File: src/rtl/alu_sequencer.sv
// alu_sequencer: multi-cycle controller in front of a combinational 32-bit ALU.
// Accepts one op at a time, builds multi-bit shifts from 1-bit ALU steps, returns result + sanitised flags.
module alu_sequencer #(
    parameter int CNT_W = 5
) (
    input  logic             clk,
    input  logic             reset,
    input  logic             req_valid,
    output logic             req_ready,
    input  logic [4:0]       req_op,
    input  logic [31:0]      req_A,
    input  logic [31:0]      req_B,
    input  logic [CNT_W-1:0] req_count,
    output logic [4:0]       alu_OP,
    output logic [31:0]      alu_A,
    output logic [31:0]      alu_B,
    input  logic [31:0]      alu_result,
    input  logic             alu_O,
    input  logic             alu_S,
    input  logic             alu_C,
    input  logic             alu_Z,
    output logic             rsp_valid,
    input  logic             rsp_ready,
    output logic [31:0]      rsp_result,
    output logic             rsp_O,
    output logic             rsp_S,
    output logic             rsp_C,
    output logic             rsp_Z,
    output logic             rsp_err,
    output logic             busy
);
    localparam logic [4:0] OP_PASSA = 5'b10101;
    localparam logic [4:0] OP_LSL   = 5'b01000;
    localparam logic [4:0] OP_ASR   = 5'b01001;

    typedef enum logic [1:0] {IDLE, EXEC, ITER, RESP} state_t;

    state_t           state, state_nxt;
    logic [4:0]       op_q;
    logic [31:0]      a_q;
    logic [31:0]      b_q;
    logic [CNT_W-1:0] rem_q;
    logic             capture;
    logic             flag_o;
    logic             flag_c;

    function automatic logic is_legal(input logic [4:0] op);
        case (op)
            5'b00000, 5'b00001, 5'b00011, 5'b00100, 5'b00101, 5'b00110,
            5'b01000, 5'b01001, 5'b01100, 5'b01101, 5'b01110: is_legal = 1'b1;
            default: is_legal = op[4];
        endcase
    endfunction

    function automatic logic is_shift(input logic [4:0] op);
        is_shift = (op == OP_LSL) || (op == OP_ASR);
    endfunction

    assign req_ready = (state == IDLE);
    assign rsp_valid = (state == RESP);
    assign busy      = (state != IDLE);

    always_comb begin
        state_nxt = state;
        capture   = 1'b0;
        case (state)
            IDLE: begin
                if (req_valid) begin
                    if (!is_legal(req_op))
                        state_nxt = RESP;
                    else if (is_shift(req_op) && req_count != '0)
                        state_nxt = ITER;
                    else
                        state_nxt = EXEC;
                end
            end
            EXEC: begin
                capture   = 1'b1;
                state_nxt = RESP;
            end
            ITER: begin
                if (rem_q == CNT_W'(1)) begin
                    capture   = 1'b1;
                    state_nxt = RESP;
                end
            end
            RESP: begin
                if (rsp_ready)
                    state_nxt = IDLE;
            end
            default: state_nxt = IDLE;
        endcase
    end

    // A shift with count 0 degenerates to a pass-through of A.
    always_comb begin
        alu_OP = OP_PASSA;
        alu_A  = '0;
        alu_B  = '0;
        if (state == EXEC) begin
            alu_OP = is_shift(op_q) ? OP_PASSA : op_q;
            alu_A  = a_q;
            alu_B  = b_q;
        end else if (state == ITER) begin
            alu_OP = op_q;
            alu_A  = a_q;
            alu_B  = b_q;
        end
    end

    // Only arithmetic ops keep O; only real shift steps and arithmetic keep C.
    always_comb begin
        flag_o = 1'b0;
        flag_c = 1'b0;
        if (op_q[4:3] == 2'b00) begin
            flag_o = alu_O;
            flag_c = alu_C;
        end else if (is_shift(op_q) && state == ITER) begin
            flag_c = alu_C;
        end
    end

    always_ff @(posedge clk) begin
        if (reset) begin
            state      <= IDLE;
            op_q       <= '0;
            a_q        <= '0;
            b_q        <= '0;
            rem_q      <= '0;
            rsp_result <= '0;
            rsp_O      <= 1'b0;
            rsp_S      <= 1'b0;
            rsp_C      <= 1'b0;
            rsp_Z      <= 1'b0;
            rsp_err    <= 1'b0;
        end else begin
            state <= state_nxt;
            if (state == IDLE && req_valid) begin
                op_q    <= req_op;
                a_q     <= req_A;
                b_q     <= req_B;
                rem_q   <= req_count;
                rsp_err <= !is_legal(req_op);
                if (!is_legal(req_op)) begin
                    rsp_result <= '0;
                    rsp_O      <= 1'b0;
                    rsp_S      <= 1'b0;
                    rsp_C      <= 1'b0;
                    rsp_Z      <= 1'b0;
                end
            end
            if (state == ITER) begin
                a_q   <= alu_result;
                rem_q <= rem_q - CNT_W'(1);
            end
            if (capture) begin
                rsp_result <= alu_result;
                rsp_O      <= flag_o;
                rsp_S      <= alu_S;
                rsp_C      <= flag_c;
                rsp_Z      <= alu_Z;
            end
        end
    end
endmodule
File: config.mk
export PLATFORM = asap7
export DESIGN_NAME = alu_sequencer
export DESIGN_NICKNAME = d
export VERILOG_FILES = /design/src/rtl/alu_sequencer.sv
export SDC_FILE = /design/constraint.sdc
export NUM_CORES = 1
export LEC_CHECK = 0
export BUFFER_PORTS_ARGS = -buffer_cell BUFx2_ASAP7_75t_R
export CAP_MARGIN = 20
export CORE_MARGIN = 1.5
export CORE_UTILIZATION = 50
export CORNER = WC
export CTS_CLUSTER_SIZE = 30
export DETAILED_ROUTE_END_ITERATION = 8
export PLACE_DENSITY_LB_ADDON = 0.12
export SYNTH_ARGS = -nofsm -noshare
export SYNTH_HDL_FRONTEND = slang
export SYNTH_SLANG_ARGS = --single-unit
File: constraint.sdc
# times in ps, capacitances in fF
create_clock -name clk -period 390 [get_ports clk]
set_input_delay 39 -clock clk [delete_from_list [all_inputs] [get_ports clk]]
set_output_delay 39 -clock clk [all_outputs]
set_load 2 [all_outputs]
[Yosys cells after proc, flatten, opt, wreduce, memory -nomap -nowiden]
Cells that the tools add are included.
Widths: inputs -> output; s select.
Word-level totals
  output and inout port bits: 109
  flip-flop bits (word level): 113
  word-level logic and storage cells: 84
Cells by class
  add/subtract/negate cells: 1
  eq/ne operators: 20
  multiplexer cells: 36
  reductions and logical operators: 16
Operators with widths (number)
  $mux 32: 9
  $eq 5x4->1 const B: 7
  $mux 5: 5
  $eq 5x3->1 const B: 3
  $mux 1: 15
  $reduce_or 11->1: 1
  $eq 5x1->1 const B: 2
  $mux 2: 5
  $pmux 2 s4: 1
  $ne 2x2->1 const B: 3
  $reduce_bool 2->1: 3
  $eq 5x2->1 const B: 1
  $logic_not 5->1: 1
  $reduce_bool 5->1: 1
  $sub 5x1->5 const B: 1
  $eq 2x2->1 const B: 2
  $logic_not 2->1: 2
  $logic_and 1x1->1: 3
  $reduce_and 3->1: 1
  $eq 2x1->1 const B: 1
  $logic_or 1x1->1: 2
  $ne 2x1->1 const B: 1
  $pmux 1 s2: 1
  $reduce_and 2->1: 1
  $logic_not 1->1: 1

[Longest topological paths before layout]
Gate-level depths: netlist (run 1).
  word-level depth: 8
  depth in mapped cells: 8
  depth with buffers taken out: 5

[Worst setup path after synthesis (run 1)]
No wires, ideal clock.
  path type: reg2out
  from: register state[1]
  to: output port alu_A[0]
  path slack: 17.5 ps
  path buffers: 4
  arrival: 333.5 ps
  stages on the path, launching flop included: 9
  path through: DFFHQNx1 > BUFx4f > INVx1 > BUFx3 > NAND2x1 > AND2x2 > BUFx6f > BUFx6f > NOR2x1
Between the ends
  cells in the longest elaborated chain, start to end: 3
  elaborated cells on any way between the ends: 4
  those cells by class: eq/ne: 2; mux: 2
RTL lines
  start: declaration: RTL line 38  | state_t state, state_nxt;
  start signal: assignment: RTL line 137  | state <= state_nxt;
  $eq 2x2->1: RTL line 104  | end else if (state == ITER) begin
  $mux 32: RTL line 104
  $mux 32 (*): RTL line 100  | if (state == EXEC) begin
  end: declaration: RTL line 15  | output logic [31:0] alu_A,
Every way passes the cells marked *; elsewhere a longest branch is shown, timed or not.

[Worst setup path in the final report (run 1)]
  from: register state[0]
  to: output port alu_B[16]
Between the ends
  cells in the longest elaborated chain, start to end: 3
  elaborated cells on any way between the ends: 4
  those cells by class: eq/ne: 2; mux: 2
RTL lines
  $eq 2x2->1: RTL line 104
  $mux 32: RTL line 104
  $mux 32 (*): RTL line 100
  end: declaration: RTL line 16  | output logic [31:0] alu_B,
Marked as above.

==> Implementation_results.wiki, run 1 <==
{| class="wikitable"
! Metric !! Value
|-
| Run status || complete, but fails checks
|-
| Violated checks || negative setup slack
|-
| Global-route wire length before repair || 3280 µm
|-
| Startpoint type of the worst setup path || flop
|-
| Die W || 15.4 µm
|-
| Post-detailed-route count of antenna-violating nets || 0
|-
| Part of the cycle the worst path needs || 119%
|-
| Half-perimeter wire length after placement || 1400 µm
|-
| Post-route insts no fill || 1082
|-
| Overall Global Routing Usage || 11.0%
|-
| Routed length on M4 || 262 µm
|-
| Final-report hold violation count || 0
|-
| Antenna diodes || 0
|-
| Mean instance size in the synthesized netlist || 0.133 µm²
|-
| Vias per Instance || 6.61
|-
| Total of buffers placed on input and output ports || 222
|-
| Clock tree from TritonCTS || done
|-
| PnR Total Power || 947 µW
|-
| Leakage dissipation || 1.68 µW
|-
| Multi-input gate area in the final layout || 36.4 µm²
|-
| Number of nets in the synthesized netlist || 691
|-
| Synthesized area || 76.6 µm²
|-
| Buf+Inv Stages, Crit Path || 3
|-
| Worst Min Path Start || rsp_ready
|-
| Fin area || 118 µm²
|-
| Slew of the pin with the lowest slew margin || 200 ps
|-
| Routed via count || 7149
|-
| Fraction of layout instances using a drive strength above 1 || 66.1%
|-
| PwrDens || 7990 nW/µm²
|-
| Maximum count of clock buffers along a single path || 2
|-
| Boundary Pins || 223
|-
| Number of buffers inserted during clock tree synthesis || 17
|-
| M3 wire length || 1100 µm
|-
| Peak per-stage delay on the critical path || 102 ps
|-
| Cell class contributing the biggest share of worst-path delay || buffers and inverters
|-
| Worst-case headroom to the max-slew limit || 37.6%
|-
| Source of the worst register-to-register timing path || state[0]
|-
| Total number of placement rows || 45
|-
| Worst endpoint required time || 351 ps
|-
| Ys async rst share || 0%
|-
| Most frequent standard cell in the layout excluding fill and tap cells || BUFx2
|-
| Timing startpoint of the critical path || state[0]
|-
| Count of routing violations after the opening detailed-route iteration || 157
|-
| Clock sink count || 113
|-
| Depth of the CTS H-tree || 4
|-
| Count of synthesis-stage warnings from yosys || 1
|-
| Final core occ || 78.8%
|-
| Total Routed Length || 2280 µm
|-
| Post-placement cell count || 828
|-
| Routability Congestion || 0.572
|-
| Core region area || 150 µm²
|-
| Worst Path Max Fanout || 12
|-
| Setup-violating endpoint count in the final report || 116
|-
| Signed area change from the synthesized netlist to the final layout || 54.5%
|-
| Total count of max-transition violations in the final report || 0
|-
| Final setup skew || 6.94 ps
|-
| Sequential fraction of the synthesis area || 43.0%
|-
| Critical path cell sequence || BUFx6f, NAND2x2, AND2x6, BUFx12f, NOR2x1, BUFx3
|-
| DRC Markers || 0
|-
| Die boundary height || 15.4 µm
|-
| WL/cell || 2.10 µm
|-
| Worst VDD drop || 3210 µV
|-
| Highest-count cells in the layout ignoring fill and taps || BUFx2 (387), DFFHQNx1 (112), NOR2x1 (71)
|-
| Area enclosed by the die boundary || 237 µm²
|-
| Insertion delay to the later sink of the worst-skew pair || 120 ps
|-
| WL M2 || 775 µm
|-
| Net total in the final layout || 1094
|-
| Cells after Synth || 577
|-
| Arr. time, crit path || 427 ps
|-
| Path type of the worst min-delay path || in2reg
|-
| Clk slew on worst S/H paths || 20 ps
|-
| Aggregate negative setup slack || -5179 ps
|-
| Count of cell types in the netlist || 28
|-
| Effective utilization at floorplan || 51.0%
|-
| Via count of the first global-routing pass || 6780
|-
| Area taken by flip-flops and latches || 33.0 µm²
|-
| Clk Tree Root Cell || BUFx4
|-
| Cell area after placement || 90.6 µm²
|-
| Critical path type || reg2out
|-
| RSZ-0062 raised after global routing || yes
|-
| Dominant register cell in the synthesized netlist || DFFHQNx1
|-
| Critical-path cell with the highest stage delay || DFFHQNx2
|-
| Max Clk Rate || 2.15 GHz
|-
| Final worst setup slack || -75.8 ps
|-
| Pin count of the biggest net entering global routing || 50
|-
| Max_cap viols || 0
|-
| Register bit total from synthesis || 113
|-
| Total congestion overflow after global routing || 0
|-
| Type of destination of the critical path || output port
|-
| Fin crit period || 466 ps
|-
| Number of inserted filler cells in the final layout || 626
|-
| Initial DRT Pass Iterations || 4
|}
## per-stage QoR
| step | setup WS (ps) | hold WS (ps) |
|---|---|---|
| final | -75.8 | 4.53 |
| after global routing | -93.9 | -0.669 |
| after CTS | -77.9 | -47.6 |
| after detailed placement | -2.80 | 75.9 |
| after global placement | 8.49 | 76.1 |
| after floorplan | 17.5 | 49.2 |
## kinds of logic after synthesis
| group | count (synthesis) | share of synthesized area [%] |
|---|---|---|
| AND/OR/NAND/NOR | 164 | 19.0 |
| AO/OA/AOI/OAI | 163 | 25.5 |
| buffers and inverters | 137 | 12.5 |
| flip-flops | 113 | 43.0 |
## layout make-up
cell class	count	share of cell area [%]
Clock inverter	2	0.123
Multi-Input combinational cell	328	30.7
Timing Repair Buffer	469	33.1
Tap cell	90	2.22
Inverter	51	1.92
Clock buffer	29	4.06
Sequential cell	113	27.8
## synthesized netlist by cell type (3+ instances only)
library cell  instances  area (µm²)
AO21x1                5       0.437
NAND2x1              42        3.67
BUFx2                64        4.67
BUFx3                 8       0.700
NOR2x1              102        8.92
DFFHQNx1            113        33.0
AO32x1               37        4.32
AND3x1                6       0.525
AOI22x1               3       0.437
INVx1                51        2.23
OA21x2               40        4.08
AOI21x1               3       0.350
AO22x2               30        4.37
AND2x2                5       0.437
OA211x2              38        4.43
AO22x1                4       0.525
BUFx6f               13        1.90
## metal layers
metal  track usage (%)  part of all wire, %
M2                22.1                   34
M3                22.4                   48
M4                4.97                   12
M5                4.42                  6.0
M6                   0                    0
M7                   0                    0
## worst register-to-register path, stage by stage, from the launching register on
cell	delay, ps
DFFHQNx2	102
BUFx2	48
AND2x4	40
NAND2x2	23
OR3x1	36
AND3x4	49
BUFx12f	32
AO22x1	57
## power by group
part           switching, µW  leakage, µW  internal (µW)  total (µW)
sequential              25.7        0.307            322         348
combinational            141         1.28            158         300
clock                    107       0.0962            191         298
total                    274         1.68            670         947
## registers in the layout (all words and copies together) (netlist names)
name,count
state,2
op_q,5
b_q,32
a_q,32
rem_q,5
rsp_result,32
rsp_C,1
rsp_S,1
rsp_O,1
rsp_Z,1
rsp_err,1
## final timing paths
check                           slack (ps)              to  cells after the start
worst max-delay path                   -76       alu_B[16]                      6
worst min-delay path                     5        state[1]                      4
worst max register to register         -21  rsp_result[25]                      7
worst min register to register          98           rsp_C                      2
## repair_timing
item	in CTS	in global routing
hold buffers	175	35
setup buffers	4	2
cloned	6	1
endpoints found under the setup margin	92	157
endpoints found under the hold margin	112	34
pin swaps	2	1
gates resized for setup	136	32
Note: power is estimated with default switching activity, not from simulation.
==> run 2, diff against run 1 <==
--- a/config.mk
+++ b/config.mk
@@ -10,9 +10,11 @@
 export CORE_MARGIN = 1.5
 export CORE_UTILIZATION = 50
 export CORNER = WC
+export CTS_BUF_LIST = BUFx8_ASAP7_75t_R
 export CTS_CLUSTER_SIZE = 30
 export DETAILED_ROUTE_END_ITERATION = 8
 export PLACE_DENSITY_LB_ADDON = 0.12
+export RECOVER_POWER = 100
 export SYNTH_ARGS = -nofsm -noshare
 export SYNTH_HDL_FRONTEND = slang
 export SYNTH_SLANG_ARGS = --single-unit
==> run 2 against run 1 <==
  * Largest cell class is now multi-input gates
  * The flow still finishes with violations (negative setup slack)
  * Core utilization shrank 7.8 points
  * Cell area shrank 9.9%
  * Non-clock buffer count shrank 137
  * Flip-flop and latch count is the same
  * Largest power group unchanged
  * Critical path type unchanged
  * Worst setup slack gained 33 ps
  * Sequential share of layout area grew 3.1 points
==> Implementation_results.wiki, run 2 (synthesis gave the netlist of run 1 again) <==
{| class="wikitable"
! Metric !! Value
|-
| Run status || complete, but fails checks
|-
| Violated checks || negative setup slack
|-
| Critical path type || reg2out
|-
| Half-perimeter wire length after placement || 1400 µm
|-
| Initial DRT Pass Iterations || 4
|-
| Reg2reg end || rsp_O
|-
| Number of buffers inserted during clock tree synthesis || 17
|-
| M3 wire length || 914 µm
|-
| Total congestion overflow after global routing || 0
|-
| Path type of the worst min-delay path || in2reg
|-
| Boundary Pins || 223
|-
| Reg2Reg Depth || 7
|-
| Max Clk Rate || 2.31 GHz
|-
| Total of buffers placed on input and output ports || 222
|-
| Startpoint type of the worst setup path || flop
|-
| Routability Congestion || 0.572
|-
| Routed via count || 6367
|-
| Overall Global Routing Usage || 10.0%
|-
| Most frequent standard cell in the layout excluding fill and tap cells || BUFx2
|-
| Clk Tree Root Cell || BUFx8
|-
| Pin count of the biggest net entering global routing || 50
|-
| Clk slew on worst S/H paths || 21 ps
|-
| Insertion delay to the later sink of the worst-skew pair || 87 ps
|-
| RSZ-0062 raised after global routing || yes
|-
| Vias per Instance || 6.74
|-
| Type of destination of the critical path || output port
|-
| Final core occ || 71.0%
|-
| Total number of placement rows || 45
|-
| Final worst setup slack || -43.2 ps
|-
| Setup-violating endpoint count in the final report || 143
|-
| Highest-count cells in the layout ignoring fill and taps || BUFx2 (254), DFFHQNx1 (112), NOR2x1 (82)
|-
| Fin crit period || 433 ps
|-
| Final setup skew || 4.90 ps
|-
| Total Routed Length || 2010 µm
|-
| Source of the worst register-to-register timing path || state[0]
|-
| Die W || 15.4 µm
|-
| Leakage dissipation || 1.49 µW
|-
| Signed area change from the synthesized netlist to the final layout || 39.2%
|-
| DRC Markers || 0
|-
| WL M2 || 706 µm
|-
| Count of routing violations after the opening detailed-route iteration || 158
|-
| Via count of the first global-routing pass || 6137
|-
| Arr. time, crit path || 394 ps
|-
| Fin area || 107 µm²
|-
| Capturing instance or port of the critical path || alu_A[12]
|-
| Antenna diodes || 0
|-
| Core region area || 150 µm²
|-
| Global-route wire length before repair || 2980 µm
|-
| Part of the cycle the worst path needs || 111%
|-
| Minimum setup slack among reg-to-reg paths || -27 ps
|-
| Effective utilization at floorplan || 51.0%
|-
| PwrDens || 8310 nW/µm²
|-
| Final-report hold violation count || 0
|-
| Total count of max-transition violations in the final report || 0
|-
| Post-detailed-route count of antenna-violating nets || 0
|-
| Routed length on M4 || 248 µm
|-
| Cell area after placement || 90.6 µm²
|-
| Die boundary height || 15.4 µm
|-
| Worst VDD drop || 3450 µV
|-
| Worst endpoint required time || 351 ps
|-
| Peak per-stage delay on the critical path || 102 ps
|-
| WL/cell || 2.13 µm
|-
| Fraction of layout instances using a drive strength above 1 || 59.3%
|-
| Regs by FF count || a_q: 32 flops, b_q: 32 flops, rsp_result: 32 flops
|-
| Number of inserted filler cells in the final layout || 755
|-
| Net total in the final layout || 957
|-
| Clock tree from TritonCTS || done
|-
| Slew of the pin with the lowest slew margin || 197 ps
|-
| Worst-case headroom to the max-slew limit || 38.4%
|-
| Clock sink count || 113
|-
| Crit-path most repeated cell || BUFx6f
|-
| Worst Path Max Fanout || 6
|-
| Depth of the CTS H-tree || 4
|-
| Timing startpoint of the critical path || state[0]
|-
| Max_cap viols || 0
|-
| Area enclosed by the die boundary || 237 µm²
|-
| Critical path cell sequence || BUFx6f, NAND2x2, AND2x6, BUFx6f, NOR2x1, BUFx2
|-
| Maximum count of clock buffers along a single path || 2
|-
| Critical-path cell with the highest stage delay || DFFHQNx2
|}
-- run 2: cell types whose count changed in the layout (fill, tap and decap cells not counted), sizes merged --
cell,change
INV,+5
BUF,-142
-- run 2: timing repair --
item | 4_1_cts | 5_1_grt
setup buffers | 4 | 4
hold endpoints to repair | 56 | 16
gates cloned | 6 | 2
endpoints found under the setup margin | 92 | 166
gates resized for setup | 115 | 32
pin swaps | 2 | 24
hold buffers | 54 | 16
-- run 2: stage by stage --
step	setup TNS, ps	std cells	power [µW]	setup slack (ps)	hold slack [ps]
global route	-5458	945	913	-57.8	0.818
detailed placement	-6.98	828	573	-2.80	75.9
finish	-3636	945	886	-43.2	4.91
floorplan	0	577	532	17.5	49.2
global placement	0	828	571	8.49	76.1
CTS	-2814	923	878	-43.9	0.0706
-- run 2: critical path: cells and delay by family (launching register included) --
family / cells / cell delay (ps)
buffers and inverters: 3 / 111
flip-flops: 1 / 102
AND/OR/NAND/NOR: 3 / 91
-- run 2: layout make-up --
type	instances	area, µm²	area share (%)
Sequential cell	113	33.0	30.9
Inverter	51	2.27	2.13
Clock buffer	24	4.20	3.94
Multi-Input combinational cell	328	35.8	33.6
Tap cell	90	2.62	2.46
Timing Repair Buffer	332	28.4	26.7
Clock inverter	7	0.394	0.369
-- run 2: worst min path at each step --
stage / startpoint / end / slack [ps] / cells past startpoint
after global placement: alu_S / rsp_S / 76 / 2
after floorplan: req_count[4] / rem_q[4] / 49 / 2
after detailed placement: alu_S / rsp_S / 76 / 2
after CTS: req_B[5] / b_q[5] / 0.07 / 2
final: req_op[0] / op_q[0] / 5 / 2
after global routing: req_op[0] / op_q[0] / 0.8 / 2
-- run 2: where the power goes --
part / internal, µW / total [µW] / switching (µW)
Sequential: 322 / 347 / 24.3
Clock: 165 / 265 / 100
Combinational: 142 / 274 / 131
Total: 629 / 886 / 256
-- run 2: layer usage --
metal	vias up	track usage, %	part of all wire [%]
M7	-	0	0
M6	0	0	0
M5	0	4.65	7.1
M4	140	5.29	12
M3	448	19.0	45
M2	3307	20.3	35
M1	2472	-	-
==> run 3, diff against run 2 <==
--- a/config.mk
+++ b/config.mk
@@ -15,6 +15,7 @@
 export DETAILED_ROUTE_END_ITERATION = 8
 export PLACE_DENSITY_LB_ADDON = 0.12
 export RECOVER_POWER = 100
+export REMOVE_ABC_BUFFERS = 1
 export SYNTH_ARGS = -nofsm -noshare
 export SYNTH_HDL_FRONTEND = slang
 export SYNTH_SLANG_ARGS = --single-unit
==> run 3 against run 2 <==
  * Non-clock buffer count up 8
  * Critical path depth up 3
  * The run still ends with negative setup slack unresolved
  * First-iteration DRC count is 1.9% lower
  * Worst setup slack got worse by 5.3 ps
  * Final cell count increased by 0.74%
  * Highest routed layer unchanged
  * Flip-flop and latch count unchanged
  * Routed wire length grew 5.0%
  * Sequential power is essentially flat
  * Global-route usage rose by 0.13 points
  * Cell area rose by 2.4%
  * Register-to-register slack worse by 21 ps
==> Implementation_results.wiki, run 3 (synthesis gave the netlist of run 1 again) <==
{| class="wikitable"
! Metric !! Value
|-
| Pin count of the biggest net entering global routing || 29
|-
| Critical path cell sequence || BUFx2, BUFx6f, BUFx6f, AND2x4, NAND2x2, OR3x1, AND3x4, BUFx6f, AO32x1
|-
| Post-route insts no fill || 952
|-
| Buf+Inv Stages, Crit Path || 4
|-
| Worst-case headroom to the max-slew limit || 61.7%
|-
| Routability Congestion || 0.554
|-
| Crit-path most repeated cell || BUFx6f
|-
| Arr. time, crit path || 503 ps
|-
| Reg2Reg Depth || 9
|-
| Cell class contributing the biggest share of worst-path delay || simple AND/OR/NAND/NOR gates
|-
| Most frequent standard cell in the layout excluding fill and tap cells || BUFx2
|-
| Violated checks || negative setup slack
|-
| Worst endpoint required time || 455 ps
|-
| Clock tree from TritonCTS || done
|-
| Setup-violating endpoint count in the final report || 181
|-
| Overall Global Routing Usage || 10.1%
|-
| Post-placement cell count || 832
|-
| Clk Tree Root Cell || BUFx8
|-
| Leakage dissipation || 1.56 µW
|-
| Critical-path cell with the highest stage delay || DFFHQNx2
|-
| PwrDens || 8130 nW/µm²
|-
| Die W || 15.4 µm
|-
| Fin area || 109 µm²
|-
| Timing startpoint of the critical path || state[0]
|-
| Fin crit period || 439 ps
|-
| Regs by FF count || a_q: 32 flops, b_q: 32 flops, rsp_result: 32 flops
|-
| Net total in the final layout || 964
|-
| Initial DRT Pass Iterations || 4
|-
| Worst Path Max Fanout || 7
|-
| Reg2reg end || rsp_O
|-
| Depth of the CTS H-tree || 4
|-
| Worst hold-check slack || 3.89 ps
|-
| Half-perimeter wire length after placement || 1460 µm
|-
| Cell count along the critical path || 9
|-
| Area enclosed by the die boundary || 237 µm²
|-
| Final-report hold violation count || 0
|-
| Minimum setup slack among reg-to-reg paths || -49 ps
|-
| Total of buffers placed on input and output ports || 222
|-
| Antenna diodes || 0
|-
| Final worst setup slack || -48.5 ps
|-
| Insertion delay to the later sink of the worst-skew pair || 87 ps
|-
| Path type of the worst min-delay path || in2reg
|-
| Capturing instance or port of the critical path || rsp_O
|-
| Core region area || 150 µm²
|-
| Peak per-stage delay on the critical path || 103 ps
|-
| Effective utilization at floorplan || 51.0%
|-
| Number of buffers inserted during clock tree synthesis || 17
|-
| Slew of the pin with the lowest slew margin || 123 ps
|-
| Total congestion overflow after global routing || 0
|-
| Highest-count cells in the layout ignoring fill and taps || BUFx2 (233), DFFHQNx1 (112), NOR2x1 (79)
|-
| Worst VDD drop || 2450 µV
|-
| Run status || complete, but fails checks
|-
| Aggregate negative setup slack || -6832 ps
|-
| Source of the worst register-to-register timing path || state[0]
|-
| Critical path type || reg2reg
|-
| Total Routed Length || 2110 µm
|-
| Signed area change from the synthesized netlist to the final layout || 42.5%
|-
| WL/cell || 2.22 µm
|-
| Clock sink count || 113
|-
| Clk slew on worst S/H paths || 21 ps
|-
| Startpoint type of the worst setup path || flop
|-
| Boundary Pins || 223
|-
| Maximum count of clock buffers along a single path || 2
|-
| Max Clk Rate || 2.28 GHz
|-
| Via count of the first global-routing pass || 6052
|-
| Final setup skew || 5.14 ps
|-
| Max_cap viols || 0
|-
| Type of destination of the critical path || flop
|-
| Fraction of layout instances using a drive strength above 1 || 59.6%
|-
| Part of the cycle the worst path needs || 112%
|-
| DRC Markers || 0
|-
| Total number of placement rows || 45
|-
| RSZ-0062 raised after global routing || yes
|-
| Die boundary height || 15.4 µm
|-
| Global-route wire length before repair || 3010 µm
|-
| Cell area after placement || 91.1 µm²
|-
| Post-detailed-route count of antenna-violating nets || 0
|-
| Total count of max-transition violations in the final report || 0
|-
| Routed via count || 6461
|-
| Vias per Instance || 6.79
|-
| Count of routing violations after the opening detailed-route iteration || 155
|}
## run 3: cell type report
class / count / area, µm²
inverter: 51 / 2.27
clock buffer: 21 / 3.67
tap: 90 / 2.62
sequential: 113 / 33.0
fill: 758 / 41.0
timing repair buffer: 340 / 31.4
clock inverter: 10 / 0.539
multi-input combinational: 327 / 35.8
## run 3: worst min-delay path by stage
stage / start / to / cells after the start
finish: req_B[6] / b_q[6] / 2
global route: req_B[16] / b_q[16] / 2
CTS: req_B[14] / b_q[14] / 2
detailed placement: alu_Z / rsp_Z / 2
global placement: alu_Z / rsp_Z / 2
floorplan: reset / rem_q[4] / 1
## run 3: report_power, final
group / total, µW / switching (µW) / internal, µW
clock: 246 / 99.6 / 146
sequential: 347 / 24.7 / 322
combinational: 295 / 138 / 156
## run 3: stage by stage
step	total power [µW]	utilization (%)	worst slack [ps]
floorplan	502	-	-431
global placement	574	60.6	7.98
detailed placement	576	60.6	-4.24
CTS	856	68.6	-50.0
global route	913	72.7	-60.0
finish	888	72.7	-48.5
## run 3: timing repair
| item | in CTS | in global routing |
|---|---|---|
| setup buffers | 4 | 6 |
| cloned | 3 | 9 |
| hold buffers | 42 | 26 |
| setup endpoints to repair | 84 | 171 |
| pin swaps | 0 | 5 |
| hold endpoints to repair | 44 | 26 |
| gates resized for setup | 124 | 63 |
## run 3: per-layer routing
metal	routed length (µm)	global-route usage, %
M4	227	3.66
M2	746	21.3
M6	0	0
M5	170	5.38
M7	0	0
M3	969	19.5
